[config.mk]
export PLATFORM = ihp-sg13g2
export DESIGN_NAME = bus_stim_gen_flat
export DESIGN_NICKNAME = d
export VERILOG_FILES = /design/src/rtl/bus_stim_gen_if.sv /design/src/rtl/bus_stim_gen.sv /design/src/flat_wrapper.sv
export SDC_FILE = /design/constraint.sdc
export NUM_CORES = 1
export LEC_CHECK = 0
export BUFFER_PORTS_ARGS = -buffer_cell sg13g2_buf_2
export CAP_MARGIN = 20
export CORE_MARGIN = 20
export CORE_UTILIZATION = 54
export DETAILED_ROUTE_END_ITERATION = 6
export MAX_ROUTING_LAYER = Metal4
export PLACE_DENSITY_LB_ADDON = 0.05
export SLEW_MARGIN = 20
export SYNTH_ARGS = -nofsm -noshare
export SYNTH_HDL_FRONTEND = slang
export SYNTH_SLANG_ARGS = --single-unit
[constraint.sdc]
create_clock -name clk -period 2.1 [get_ports clk]
set_input_delay 0.63 -clock clk [delete_from_list [all_inputs] [get_ports clk]]
set_output_delay 0.63 -clock clk [all_outputs]
set_load 0.01 [all_outputs]
[src/rtl/bus_stim_gen_if.sv]
// bus_stim_gen_if: control inputs and registered vector outputs of the stimulus generator
//    master (the generator) : takes start, pause; drives a, b, c, d, valid, busy, done, count
//    slave  (the consumer)  : drives start, pause; takes the vector buses and status
interface bus_stim_gen_if;
   logic        start;
   logic        pause;
   logic        a;
   logic [3:0]  b;
   logic [7:0]  c;
   logic [31:0] d;
   logic        valid;
   logic        busy;
   logic        done;
   logic [15:0] count;
   modport master (input start, pause, output a, b, c, d, valid, busy, done, count);
   modport slave  (output start, pause, input a, b, c, d, valid, busy, done, count);
endinterface

[src/rtl/bus_stim_gen.sv]
// bus_stim_gen: issues a run of NUM_VECTORS deterministic vectors, one per unpaused clock
//    clk : rising-edge clock
//    rst : asynchronous active-high reset
//    bus : start/pause in; registered a/b/c/d vector, valid, busy, done, count out
module bus_stim_gen #(
   parameter int          NUM_VECTORS = 16,
   parameter int          B_STEP      = 1,
   parameter logic [31:0] LFSR_SEED   = 32'h0000_0001
) (
   input  logic              clk,
   input  logic              rst,
   bus_stim_gen_if.master    bus
);
   typedef enum logic [1:0] {IDLE, RUN, FIN} state_t;
   state_t      state, state_n;
   logic        a_n, valid_n, busy_n, done_n;
   logic [3:0]  b_n;
   logic [7:0]  c_n;
   logic [31:0] d_n;
   logic [15:0] count_n;
   // d always holds the LFSR state of the vector on the bus, so stepping it yields the next one
   function automatic logic [31:0] lfsr_step(input logic [31:0] cur);
      return (cur >> 1) ^ (cur[0] ? 32'h8020_0003 : 32'h0);
   endfunction
   always_ff @(posedge clk or posedge rst)
      if (rst) begin
         state     <= IDLE;
         bus.a     <= 1'b0;
         bus.b     <= '0;
         bus.c     <= '0;
         bus.d     <= '0;
         bus.valid <= 1'b0;
         bus.busy  <= 1'b0;
         bus.done  <= 1'b0;
         bus.count <= '0;
      end else begin
         state     <= state_n;
         bus.a     <= a_n;
         bus.b     <= b_n;
         bus.c     <= c_n;
         bus.d     <= d_n;
         bus.valid <= valid_n;
         bus.busy  <= busy_n;
         bus.done  <= done_n;
         bus.count <= count_n;
      end
   always_comb begin
      state_n = state;
      a_n     = bus.a;
      b_n     = bus.b;
      c_n     = bus.c;
      d_n     = bus.d;
      valid_n = 1'b0;
      busy_n  = bus.busy;
      done_n  = bus.done;
      count_n = bus.count;
      case (state)
         RUN:
            // pause outranks completion, so a paused run can never finish
            if (!bus.pause) begin
               if (bus.count < 16'(NUM_VECTORS)) begin
                  a_n     = bus.count[0];
                  b_n     = bus.b + 4'(B_STEP);
                  c_n     = {bus.c[6:0], bus.c[7]};
                  d_n     = lfsr_step(bus.d);
                  valid_n = 1'b1;
                  count_n = bus.count + 16'd1;
               end else begin
                  busy_n  = 1'b0;
                  done_n  = 1'b1;
                  state_n = FIN;
               end
            end
         default:
            if (bus.start) begin
               a_n     = 1'b0;
               b_n     = '0;
               c_n     = 8'h01;
               d_n     = LFSR_SEED;
               valid_n = 1'b1;
               busy_n  = 1'b1;
               done_n  = 1'b0;
               count_n = 16'd1;
               state_n = RUN;
            end
      endcase
   end
endmodule

[src/flat_wrapper.sv]
// flat-port wrapper written by rule: the top's interface ports become plain ports
module bus_stim_gen_flat 
#(
   parameter int          NUM_VECTORS = 16,
   parameter int          B_STEP      = 1,
   parameter logic [31:0] LFSR_SEED   = 32'h0000_0001
)
  (clk, rst, bus_start, bus_pause, bus_a, bus_b, bus_c, bus_d, bus_valid, bus_busy, bus_done, bus_count);
  bus_stim_gen_if bus_i ();
  input  logic clk;
  input  logic rst;
  input wire logic [$bits(bus_i.start)-1:0] bus_start;
  input wire logic [$bits(bus_i.pause)-1:0] bus_pause;
  output wire logic [$bits(bus_i.a)-1:0] bus_a;
  output wire logic [$bits(bus_i.b)-1:0] bus_b;
  output wire logic [$bits(bus_i.c)-1:0] bus_c;
  output wire logic [$bits(bus_i.d)-1:0] bus_d;
  output wire logic [$bits(bus_i.valid)-1:0] bus_valid;
  output wire logic [$bits(bus_i.busy)-1:0] bus_busy;
  output wire logic [$bits(bus_i.done)-1:0] bus_done;
  output wire logic [$bits(bus_i.count)-1:0] bus_count;
  assign bus_i.start = bus_start;
  assign bus_i.pause = bus_pause;
  assign bus_a = bus_i.a;
  assign bus_b = bus_i.b;
  assign bus_c = bus_i.c;
  assign bus_d = bus_i.d;
  assign bus_valid = bus_i.valid;
  assign bus_busy = bus_i.busy;
  assign bus_done = bus_i.done;
  assign bus_count = bus_i.count;
  bus_stim_gen #(.NUM_VECTORS(NUM_VECTORS), .B_STEP(B_STEP), .LFSR_SEED(LFSR_SEED)) u_core (.clk(clk), .rst(rst), .bus(bus_i));
endmodule
* After elaboration in Yosys (flattened, before gate mapping)
Cells that the tools add are included.
Storage, ports and cells: register bits 66
Operators by class: add/subtract/negate cells 2, magnitude comparators 1, equal/unequal tests 4, mux-type cells 36, bitwise operators 1, reductions and logical operators 3
Operator list (number):
- $mux 32 | 5
- $mux 16 | 4
- $mux 8 | 4
- $xor 31x32->32 | 1
- $add 16x1->16 const B | 1
- $lt 16x5->1 const B | 1
- $mux 4 | 4
- $mux 1 | 15
- $mux 2 | 4
- $reduce_and 3->1 | 2
- $add 4x1->4 const B | 1
- $ne 2x2->1 const B | 2
- $eq 2x1->1 const B | 1
- $ne 2x1->1 const B | 1
- $reduce_bool 2->1 | 1

* Depth between registers and ports, before layout
Gate-level depths: netlist (run 1).
depth after elaboration 5, depth in mapped cells 7, gate-level depth less buffers 4

* Least setup slack after synthesis (run 1)
No wires, ideal clock.
kind input port to flip-flop, from input port bus_pause, to register u_core.bus.count[1] (netlist name), arrival time 1194 ps, slack 784 ps, stages 5, buffers on the path 1, path through inv_1 > nand3b_1 > buf_1 > nor3_1 > mux2_1
Between the ends: word-level cells in the longest chain between the ends 2
RTL lines:
- start: declaration | line flat_wrapper.sv:13 | input wire logic [$bits(bus_i.pause)-1:0] bus_pause;
- $ne 2x2->1 (no source line)
- $reduce_and 3->1 (no source line)
Every way passes these cells. A chain may end at the register's enable or synchronous reset.

* Worst setup path after layout (run 1)
from register u_core.bus.count[7] (netlist name), to register u_core.bus.d[4] (netlist name)
Between the ends: word-level cells in the longest chain between the ends 3
RTL lines:
- $lt 16x5->1 | line bus_stim_gen.sv:61 | if (bus.count < 16'(NUM_VECTORS)) begin
- $ne 2x1->1 (no source line)
- $reduce_and 3->1 (no source line)
Every way passes these cells.

==> results of run 1 <==
==> placed cells by master, fill, tap and decap left out, types with 2 or more instances in the layout <==
cell             Yosys  layout
sg13g2_nand2_1      44      44
sg13g2_o21ai_1      39      39
sg13g2_xor2_1        2       2
sg13g2_buf_1        15      38
sg13g2_nor4_2        3       3
sg13g2_buf_8         5      16
sg13g2_nor3_1        6       6
sg13g2_dfrbpq_1     64      64
sg13g2_nor2_1       10      10
sg13g2_nand2b_1      2       2
sg13g2_buf_2         2      68
sg13g2_mux2_1        8       8
sg13g2_a21o_1        2       2
sg13g2_a21oi_1       4       4
sg13g2_inv_1         7       7
sg13g2_and2_1       18      18
sg13g2_nand3_1      41      41
==> cell families (layout without fill, tap and decap cells) <==
group	after synthesis	after routing	synth area share
mux	8	8	0.02814
flops	64	64	0.6078
xor+xnor	2	2	0.005628
compound gates	46	46	0.08336
buf+inv	30	130	0.05769
simple gates	129	129	0.2174
==> layer usage <==
metal	GRT usage	up-vias
Metal5	-	-
Metal4	0	0
Metal3	0.1095	15
Metal2	0.1734	929
Metal1	-	1197
==> registers in the layout, indices dropped and copies added (netlist names) <==
signal and count:
u_core.bus.count 16, u_core.bus.valid 1, u_core.state 2, u_core.bus.c 8
u_core.bus.b 4, u_core.bus.a 1, u_core.bus.d 32
==> final timing paths <==
path	from	to	cells after the start
min reg2reg	u_core.bus.count[11]	u_core.bus.count[11]	1
min in group asynchronous	rst	u_core.bus.d[26]	2
min	u_core.bus.count[11]	u_core.bus.count[11]	1
max in group asynchronous	rst	u_core.bus.count[11]	4
max	u_core.bus.count[7]	u_core.bus.d[4]	7
max reg2reg	u_core.bus.count[7]	u_core.bus.d[4]	7
==> layout make-up <==
type | count | area [sq um] | share of cell area
repair buffers | 106 | 892.7 | 0.1444
multi-input cells | 185 | 1725 | 0.2790
flip-flops and latches | 64 | 3135 | 0.5070
clock buffers | 17 | 391.9 | 0.06338
inverters | 7 | 38.10 | 0.006162
==> Yosys cell counts (3+ instances only) <==
library cell and count:
sg13g2_inv_1 7, sg13g2_mux2_1 8, sg13g2_o21ai_1 39, sg13g2_nor4_2 3, sg13g2_buf_1 15, sg13g2_nand3_1 41
sg13g2_nor2_1 10, sg13g2_buf_8 5, sg13g2_nor3_1 6, sg13g2_dfrbpq_1 64, sg13g2_and2_1 18, sg13g2_a21oi_1 4
sg13g2_nand2_1 44
==> per-stage QoR <==
step                      instance area (sq um)  setup slack, ns  std cells  power, mW
after floorplan                            5158           0.1412        279      3.281
after global placement                     5792           0.4956        362      3.705
after detailed placement                   5792           0.4571        362      3.729
after CTS                                  6183           0.6547        379      4.629
after global routing                       6183           0.5333        379      4.828
final                                      6183           0.6584        379      4.578
==> power by group through the flow <==
| stage | clock network [mW] | logic (mW) | registers, mW |
|---|---|---|---|
| CTS | 0.909 | 1.28 | 2.44 |
| global route | 0.951 | 1.40 | 2.48 |
| finish | 0.891 | 1.25 | 2.44 |
| detailed placement | 0 | 1.27 | 2.46 |
| floorplan | 0 | 0.792 | 2.49 |
| global placement | 0 | 1.25 | 2.46 |
==> flow_results.org, run 1 <==
** Timing
- The max-fanout violation count is 1.
- Across the routed clock network, the largest skew measured is roughly 0.0044 ns.
- Setup repair after global routing left no endpoint under its margin.
- Max-slew headroom :: 0.8877
- Setup violations remaining at the end of the flow were counted as 0.
- Transition time of the tightest slew-check pin :: roughly 0.28 ns
- After routing, the total negative slack on setup checks comes to 0 ns.
- The number of slew-limit violations in the final report came to 0.
- Across all hold checks on the routed design, the worst slack comes to roughly 0.29 ns.
- In the finished design, the share of the clock period the worst path needs comes to 0.6865.
- Maximum operating frequency :: about 700 MHz
- The hold violation total from the final report is 0.
- The routed design could run at a clock period as short as 1.442 ns.

** Logic synthesis
- Portion of synthesized cell area occupied by the leading cell type :: 0.6078
- Net count of the mapped netlist :: between 200 and 300
- Top flip-flop cell by instance count after synthesis :: sg13g2_dfrbpq_1
- The mapped netlist covers 5158 sq um.
- Mean instance size in the synthesized netlist :: approximately 18 sq um
- After synthesis, the cell types taking the most area are sg13g2_dfrbpq_1, sg13g2_nand3_1, sg13g2_o21ai_1, sg13g2_nand2_1, sg13g2_and2_1.
- Of the synthesized area, sequential elements account for 0.6078.
- Synthesis instantiated 24 different standard cells from the library.
- Synthesis handed over a netlist of 279 instances.
- Seq cells post-synth :: 64
- Warnings from Yosys :: 1
- Largest area contributor in the synthesized netlist :: sg13g2_dfrbpq_1

** Route
- Pre-Repair DR Iteration Count :: 4
- Highest signal layer in the routed design :: Metal4
- The detailed router put a total of 5119 um of wire on Metal2.
- Routed Wire Length :: ~9000 um
- Detailed-route via count :: 2141
- # DRC :: 0
- Residual antenna-violating net count after detailed routing :: 0
- After the first detailed-routing iteration, the DRC count stood at about 100.
- Wire segments on Metal3 add up to a little over 4000 um in the final route.
- Number of vias per cell after detailed routing :: roughly 5.6
- Metal4 wire len :: 68 um
- WL per Instance :: 24.45 um

** Setup path
- The cell that appears most often on the critical path is sg13g2_buf_1.
- In this run the worst path has a maximum fanout of 8.
- In this design, the stage delay of the slowest critical-path cell is roughly 0.2 ns.
- Kind of end point of the critical path :: flop
- STA classifies the critical path startpoint as a flop.
- Worst path buffer plus inverter count :: 3
- At the worst endpoint, the arrival time is 1.64 ns.
- Ordered cell list for the critical path :: nor4_2 -> and3_1 -> buf_1 -> buf_1 -> buf_1 -> nand3_1 -> o21ai_1
- The slowest stage of the critical path belongs to the cell sg13g2_dfrbpq_1.
- CP Data Required Time :: around 2.3 ns
- In this design, the largest share of critical-path delay is due to buffers and inverters.
- Reg-to-reg slack, setup :: 0.66 ns
- Type of the worst setup path :: flop to flop

** Power
- Share of total power in the clock network :: 0.195
- Max IR drop VDD :: about 7.5 mV
- Switching part of the total :: 0.2702
- Sw power :: approximately 1.2 mW
- Leak pwr :: approximately 220 nW
- Combinational fraction of design power :: 0.273
- In this run the power density over the cells is around 740 nW/um^2.
- Internal power consumption :: ~3.3 mW
- Sequential Power Share :: 0.533

** Placed design
- Final Wtd Congestion :: a little over 0.6
- The wire-length estimate of the detail-placed layout is between 7000 and 8000 um.
- In this run the tool buffered the top-level ports with 67 buffer cells.

** GRT
- The number of global-route vias before repair came to ~2200.
- Entering global routing, the biggest net connects 17 pins.
- The first global-routing pass estimated roughly 14000 um of wire.
- Overflow left after global routing :: 0
- Overall track demand over capacity in global routing :: 0.09582
- The number of antenna violations at the first check in global routing was 0.

** Finish
- Compared with the post-synthesis result, the final layout area differs by 19.87%.
- The number of antenna diodes in the final layout is 0.
- After filler insertion, the fill cell instance count of the layout stands at 464.
- End-of-flow core utilization :: 0.6715
- Count of nets after finishing :: between 300 and 400
- Of the cells placed in the final design, the portion with a size suffix greater than 1 is 0.2322.

** Outcome
- The flow ran to the end, but the final reports show violations.
- Violated checks :: fanout limit

** Clocking
- Number of buffers inserted during clock tree synthesis :: 17
- CTS saw between 60 and 70 sinks.
- Clock tree from TritonCTS :: built
- Hold-fix buffers, CTS :: 0
- After clock tree synthesis, the clock-pin slew on the worst setup and hold paths is about 0.03 ns.
- H-tree levels :: 4
- Once the clock tree was built, the resizer swapped 0 gates to a different size.
- # Post-CTS Setup Buffers :: 0
- The tree is rooted in a sg13g2_buf_4.
- For the worst-skew pair, the clock arrives at the later sink with an insertion delay of about 0.33 ns.
- Bufs on Longest Clock Path :: 2

** Floorplan
- Measured along the x axis, the die boundary spans between 100 and 150 um.
- 68 I/O pins were placed.
- For this configuration, the core starts out at a cell density of 0.5602.
- Die Height :: around 140 um
- Std-Cell Core Area :: just over 9000 sq um
- Tap cells :: 0
- Die Area :: about 19000 sq um
- Number of placement rows :: 25

** Worst hold path
- The path class of the tightest hold or removal check is flop to flop.

** Job
- Number of max-cap violations :: 0
Power figures use the tool's default switching activity.
==> run 2, diff against run 1 <==
Settings changed: ABC_AREA set to 1, CORE_UTILIZATION 54 to 49.
Clock period 2.1 ns to 1.3 ns, I/O delays scaled along.
==> flow_results.org, run 2 <==
** Timing
- The hold violation total from the final report was 0.
- Static timing analysis puts the maximum clock frequency at between 900 and 1000 MHz.
- Setup violations remaining at the end of the flow were counted as 0.
- In the finished design, the share of the clock period the worst path needs comes to 0.8509.
- Setup repair after global routing left no endpoint under its margin.
- Counting I/O delays and the setup requirement, the final critical path takes between 1 and 1.5 ns.
- Max-slew headroom :: 0.9240
- The max-fanout violation count is 1.
- For the pin with the worst max-slew slack, the measured transition is between 0.15 and 0.2 ns.
- Worst Hold Margin :: around 0.21 ns
- For the final database, setup skew stands at 0.003012 ns.
- Summed over all failing endpoints, the final setup total negative slack is 0 ns.
- The number of slew-limit violations in the final report was 0.

** Clocking
- Buffers inserted during clock tree synthesis total 17.
- Clock-pin slew was measured on the worst setup and hold paths at 0.03 ns.
- # Post-CTS Setup Buffers :: 0
- CTS sink cnt :: 64
- Gates resized during post-CTS repair numbered 0.
- TritonCTS built the clock tree.
- CTS root buffer :: sg13g2_buf_4
- In this run the number of H-tree levels came out at 4.
- The clock passes through at most 2 buffers.
- For the worst-skew pair, the clock arrives at the later sink with an insertion delay of between 0.3 and 0.4 ns.
- Hold-fix buffers, CTS :: 0

** Power
- Dividing total power by cell area gives a power density of roughly 1100 nW/um^2.
- Internal power consumption :: 5.477 mW
- Of the total power, registers draw 0.543.
- The design draws approximately 7.3 mW.
- Max IR drop VDD :: ~10 mV
- In this run the static leakage power is around 270 nW.
- Combinational fraction of design power :: 0.261
- Switching part of the total :: 0.2490
- Share of total power in the clock network :: 0.197
- Summed over all nets, the switching power comes to 1.816 mW.

** Placed design
- Once detailed placement completed, the half-perimeter wirelength came to slightly above 7000 um.
- Port buffering added 67 buffers.
- Final Wtd Congestion :: 0.6276

** Logic synthesis
- Seq/Total Area, Yosys :: 0.6093
- Net count of the mapped netlist :: just over 300
- In this run, distinct cell masters in the synthesized netlist total 18.
- Seq cells post-synth :: 64
- Syn Inst Count :: just over 300
- Portion of synthesized cell area occupied by the leading cell type :: 0.6093
- A synthesized cell averages between 15 and 20 sq um.
- Cell area after synthesis :: roughly 5100 sq um
- Warnings from Yosys :: 1
- In the post-synthesis netlist, the biggest area contributors are sg13g2_dfrbpq_1, sg13g2_nand2_1, sg13g2_nand3_1, sg13g2_nand2b_1, sg13g2_nor2_1.
- The synthesized design spends more area on one cell type than any other, namely sg13g2_dfrbpq_1.
- The most used flip-flop cell after synthesis is sg13g2_dfrbpq_1.
- Top cells by count, synth :: sg13g2_nand2_1, sg13g2_dfrbpq_1, sg13g2_nand3_1, sg13g2_nand2b_1, sg13g2_nor2_1
- By instance count, the leading cell after synthesis is sg13g2_nand2_1.

** Finish
- Compared with the post-synthesis result, the final layout area differs by 23.34%.
- Largest Register :: u_core.bus.d
- Number of flip-flops in the largest register :: 32
- The final layout contains roughly 420 nets.
- The repair_antennas step left the layout with diodes totalling 0.
- In the final layout, the share of cells above drive strength 1 is 0.2537.
- Leading registers by flop count :: u_core.bus.d x32, u_core.bus.count x16, u_core.bus.c x8
- Commonest non-fill, non-tap cell in the layout :: sg13g2_nand2_1
- FF/Latch Area :: 3135 sq um
- Number of fillers in the final layout :: ~550
- Leading cell types in the layout, fill and taps excluded :: sg13g2_nand2_1, sg13g2_buf_2, sg13g2_dfrbpq_1
- Area of the multi-input gates :: between 1500 and 2000 sq um

** Setup path
- The critical path in this run is classified as flop to flop.
- The startpoint identified for the worst register-to-register timing path is u_core.bus.count[4].
- CP Max Fanout :: 8
- Worst path arrival time :: 1.32 ns
- CP Data Required Time :: around 1.5 ns
- Tracing the worst setup path back leads to its startpoint at u_core.bus.count[4].
- Kind of end point of the critical path :: flop
- Startpoint kind of the worst setup timing path :: flop

** GRT
- Vias in the first global route :: 2317
- Antenna violations before repair :: 0
- In the global route stage, overall resource usage came out at 0.09129.
- Global-route wire length before repair :: 14490 um
- Entering global routing, the biggest net connects 17 pins.
- Overflow left after global routing :: 0

** Route
- The detail route stage leaves a number of antenna-violating nets equal to 0.
- # DRC :: 0
- The final route contains between 2000 and 2500 vias.
- After detailed routing, the total wire length is roughly 9100 um.
- Iteration-0 DRC Markers :: 72
- Pre-Repair DR Iteration Count :: 4
- In the routed layout, each cell is associated on average with a via count of approximately 5.4.
- WL per Instance :: 22.31 um

** Floorplan
- Initial cell density of the core :: 0.5121
- Die Height :: 142.5 um
- Width of the die :: roughly 140 um
- IO Count :: 68
- Die Area :: just over 20000 sq um
- The total area inside the core boundary comes to 10050 sq um.
- Row generation in the floorplan step produced 26 rows.
- Tap cells :: 0

** Worst hold path
- Hold wc startpoint :: bus_start
- The min-delay analysis places its worst path in the category input pin to flop.

** Outcome
- Run status :: complete, but fails checks
- Violated checks :: fanout limit

** Job
- Number of max-cap violations :: 0
-- run 2: cell count changes in the layout (fill, tap and decap cells not counted), moves of 9 or more --
cell | previous run | this run
sg13g2_buf_1 | 38 | 26
sg13g2_o21ai_1 | 39 | 2
sg13g2_nand2_1 | 44 | 76
sg13g2_nor2_1 | 10 | 19
sg13g2_nor2b_1 | 1 | 10
sg13g2_nand2b_1 | 2 | 41
sg13g2_nand3_1 | 41 | 51
sg13g2_and2_1 | 18 | 0
-- run 2: metal layers --
metal   track usage  routed length (um)
Metal2       0.1642                4861
Metal3       0.1053                4166
Metal4            0                 118
Metal5            -                   0
-- run 2: power groups by stage --
| stage | logic, mW | clock network (mW) | registers (mW) |
|---|---|---|---|
| 2_1_floorplan | 1.04 | 0 | 4.04 |
| 5_1_grt | 2.15 | 1.54 | 4.02 |
| 6_report | 1.90 | 1.43 | 3.96 |
| 3_5_place_dp | 1.95 | 0 | 4.00 |
| 3_3_place_gp | 1.92 | 0 | 3.98 |
| 4_1_cts | 1.96 | 1.47 | 3.97 |
-- run 2: worst max-delay path, stage by stage, from the launching register on --
cell and delay [ns]:
sg13g2_dfrbpq_1 0.21, sg13g2_nor2_1 0.08, sg13g2_nand2_1 0.05, sg13g2_nor2_1 0.08, sg13g2_nand3_1 0.08, sg13g2_buf_4 0.11
sg13g2_buf_4 0.09, sg13g2_buf_1 0.13, sg13g2_nand2b_1 0.11, sg13g2_nand2_1 0.04
-- run 2: logic make-up after synthesis --
| kind of cell | synth area share |
|---|---|
| simple gates | 0.3290 |
| flops | 0.6093 |
| buf+inv | 0.04795 |
| compound gates | 0.005289 |
| xor+xnor | 0.008463 |
-- run 2: final cells by class --
| cell class | instances | share of cell area |
|---|---|---|
| flip-flops and latches | 64 | 0.4940 |
| multi-input cells | 211 | 0.2779 |
| repair buffers | 108 | 0.1572 |
| clock buffers | 17 | 0.06175 |
| inverters | 10 | 0.009148 |
-- run 2: path summary, 6_finish.rpt --
kind | endpoint | cells past startpoint | slack, ns
max | u_core.bus.d[7] | 9 | 0.19
min | u_core.state[1] | 2 | 0.21
max reg2reg | u_core.bus.d[7] | 9 | 0.19
min reg2reg | u_core.bus.count[13] | 2 | 0.29
max in group asynchronous | u_core.bus.d[27] | 4 | 0.66
min in group asynchronous | u_core.bus.count[13] | 2 | 0.35
-- run 2: per-stage QoR --
stage	cells	setup WS, ns	utilization	cell area (sq um)
after floorplan	303	0.1484	-	5147
final	410	0.1939	0.6316	6347
after global routing	410	0.06683	0.6316	6347
after global placement	393	0.1159	0.5926	5955
after detailed placement	393	0.09298	0.5926	5955
after CTS	410	0.1769	0.6316	6347
==> run 3, diff against run 2 <==
Settings changed: BUFFER_PORTS_ARGS -buffer_cell sg13g2_buf_2 to -buffer_cell sg13g2_buf_4.
==> flow_results.org, run 3 (synthesized netlist as in run 2, its figures left out) <==
** Outcome
- Run status :: complete, but fails checks
- The checks that failed: fanout limit.

** Setup path
- For the worst setup path, the data arrival time is 1.37 ns.
- CP Data Required Time :: 1.51 ns
- In this run the worst path has a maximum fanout of 8.
- Walking the worst path, the cells encountered are nor2_1 -> nand2_1 -> nor2_1 -> nand3_1 -> buf_4 -> buf_4 -> buf_1 -> nand2b_1 -> nand2_1.
- The critical path is of the flop to flop type.
- Startpoint kind of the worst setup timing path :: flop
- Kind of end point of the critical path :: flop
- For this design, the slowest cell found on the critical path is sg13g2_dfrbpq_1.
- Count of cells along the worst register-to-register path :: 9
- In this design, the stage delay of the slowest critical-path cell is about 0.23 ns.

** Timing
- Fin. Hold Viols :: 0
- Final period utilization :: 0.8852
- The number of slew-limit violations in the final report came to 0.
- Summed over all failing endpoints, the final setup total negative slack is 0 ns.
- Setup violations remaining at the end of the flow were counted as 0.
- Maximum operating frequency :: ~870 MHz
- Setup slack of the critical path after layout :: 0.1493 ns
- Transition time of the tightest slew-check pin :: approximately 0.21 ns
- Setup repair after global routing left no endpoint under its margin.
- Pins over their fanout limit :: 1
- Measured against its own limit, the worst slew margin works out to 0.9163.
- After layout, the minimum clock period comes to between 1 and 1.5 ns.
- Across the routed clock network, the largest skew measured is just over 0.006 ns.

** Power
- Max IR drop VDD :: between 10 and 15 mV
- For this design the static power due to leakage is approximately 260 nW.
- Power spread over the standard cell area amounts to between 1000 and 1500 nW/um^2.

** Route
- Detailed-route via count :: 2188
- After detailed routing, the average wire length per cell comes to ~23 um.
- # DRC :: 0
- The first routing iteration left between 80 and 90 violations.
- Pre-Repair DR Iteration Count :: 4
- Residual antenna-violating net count after detailed routing :: 0
- In the routed layout, each cell is associated on average with a via count of roughly 5.3.
- Post-route Metal2 wirelength :: 5230 um
- Metal4 wire len :: approximately 25 um
- Routed wire length on Metal3 :: 4021 um
- Routed Wire Length :: between 9000 and 10000 um

** Floorplan
- The die covers 20300 sq um.
- 68 I/O pins were placed.
- Initial cell density of the core :: 0.5121
- Tap cells :: 0
- The die is 142.5 um tall.
- Width of the die :: around 140 um
- Row generation in the floorplan step produced 26 rows.
- Std-Cell Core Area :: between 10000 and 15000 sq um

** Clocking
- # Post-CTS Setup Buffers :: 0
- Clock tree from TritonCTS :: built
- Number of buffers inserted during clock tree synthesis :: 17
- H-tree levels :: 4
- In this run the deepest clock path goes through 2 buffers.
- Clock insertion delay at the later pin of the skew report :: 0.33 ns
- Hold-fix buffers, CTS :: 0
- After clock tree synthesis, the clock-pin slew on the worst setup and hold paths is approximately 0.03 ns.
- CTS sink cnt :: 64
- CTS root buffer :: sg13g2_buf_4
- Number of gates resized after cts :: 0

** Worst hold path
- Worst hold path class :: input pin to flop
- Counting instances, the worst hold path has a depth of 2.

** Placed design
- Final Wtd Congestion :: 0.6196
- Number of I/O port buffers :: 67
- Including well taps, the total number of placed cells is roughly 390.
- Prior to clock tree synthesis, the placed netlist has a worst setup slack of a little over 0.1 ns.
- Dpl hpwl :: 7207 um

** GRT
- Overflow left after global routing :: 0
- Overall track demand over capacity in global routing :: 0.09045
- Entering global routing, the biggest net connects 17 pins.
- The first global-routing pass estimated roughly 14000 um of wire.
- The number of antenna violations at the first check in global routing was 0.
- The number of global-route vias before repair is about 2300.

** Finish
- The register with the most flip-flops in the layout has 32 of them.
- The largest registers in the layout are u_core.bus.d x32, u_core.bus.count x16, u_core.bus.c x8.
- Area growth syn-to-layout :: 29.76%
- Share of layout cells above drive strength 1 :: 0.2506
- The repair_antennas step left the layout with diodes totalling 0.
- The multi-input combinational cells in the finished layout cover a total of roughly 1800 sq um.
- The net count of the finished layout is roughly 420.
- Commonest non-fill, non-tap cell in the layout :: sg13g2_nand2_1
- Summing all flip-flop and latch instances after layout gives approximately 3100 sq um.
- Leading cell types in the layout, fill and taps excluded :: sg13g2_nand2_1, sg13g2_buf_4, sg13g2_dfrbpq_1
- Number of non-filler instances in the completed layout :: just over 400
- Counting flops per register, the top entry is u_core.bus.d.
- Counting the fill cells in the layout gives 505.

** Job
- The tool flagged a number of max-cap violations equal to 0.
[run 3: cell types whose count changed in the layout (fill, tap and decap cells not counted)]
cell,delta
sg13g2_buf_4,+65
sg13g2_buf_2,-64
sg13g2_buf_1,+2
sg13g2_buf_8,-2
[run 3: stage by stage]
step | instance area (sq um) | power (mW) | utilization | hold slack, ns
3_5_place_dp | 6285 | 6.222 | 0.6255 | 0.2799
3_3_place_gp | 6278 | 6.166 | 0.6248 | 0.2767
6_report | 6677 | 7.592 | 0.6645 | 0.2267
5_1_grt | 6677 | 7.979 | 0.6645 | 0.1978
4_1_cts | 6677 | 7.678 | 0.6645 | 0.2182
2_1_floorplan | 5147 | 5.085 | - | 0.2894
[run 3: report_power, final]
group,internal [mW],switching (mW)
sequential,3.61,0.386
clock,0.925,0.519
combinational,1.19,0.962
total,5.72,1.87
[run 3: worst max-delay path, delay by kind of cell, from the launching register on]
| kind | cells | cell delay (ns) |
|---|---|---|
| buffers and inverters | 3 | 0.32 |
| flip-flops | 1 | 0.23 |
| AND/OR/NAND/NOR | 6 | 0.48 |
[run 3: routing by layer]
metal | global-route usage | vias up | share of wire
Metal2 | 0.1663 | 941 | 0.56
Metal3 | 0.1016 | 13 | 0.43
Metal1 | - | 1234 | -
Metal5 | - | - | 0
Metal4 | 0 | 0 | 0.0027
[run 3: final cells by class]
cell class,instances,area share
Clock buffer,17,0.05870
Inverter,10,0.008696
Multi-Input combinational cell,211,0.2641
Sequential cell,64,0.4696
Timing Repair Buffer,109,0.1989
[run 3: final timing paths]
path,endpoint,slack [ns],start
min in group asynchronous,u_core.bus.count[8],0.33,rst
hold / removal,u_core.state[1],0.23,bus_start
hold reg to reg,u_core.bus.count[14],0.28,u_core.bus.count[14]
max in group asynchronous,u_core.bus.d[25],0.69,rst
setup / recovery,u_core.bus.d[6],0.15,u_core.bus.count[4]
setup reg to reg,u_core.bus.d[6],0.15,u_core.bus.count[4]
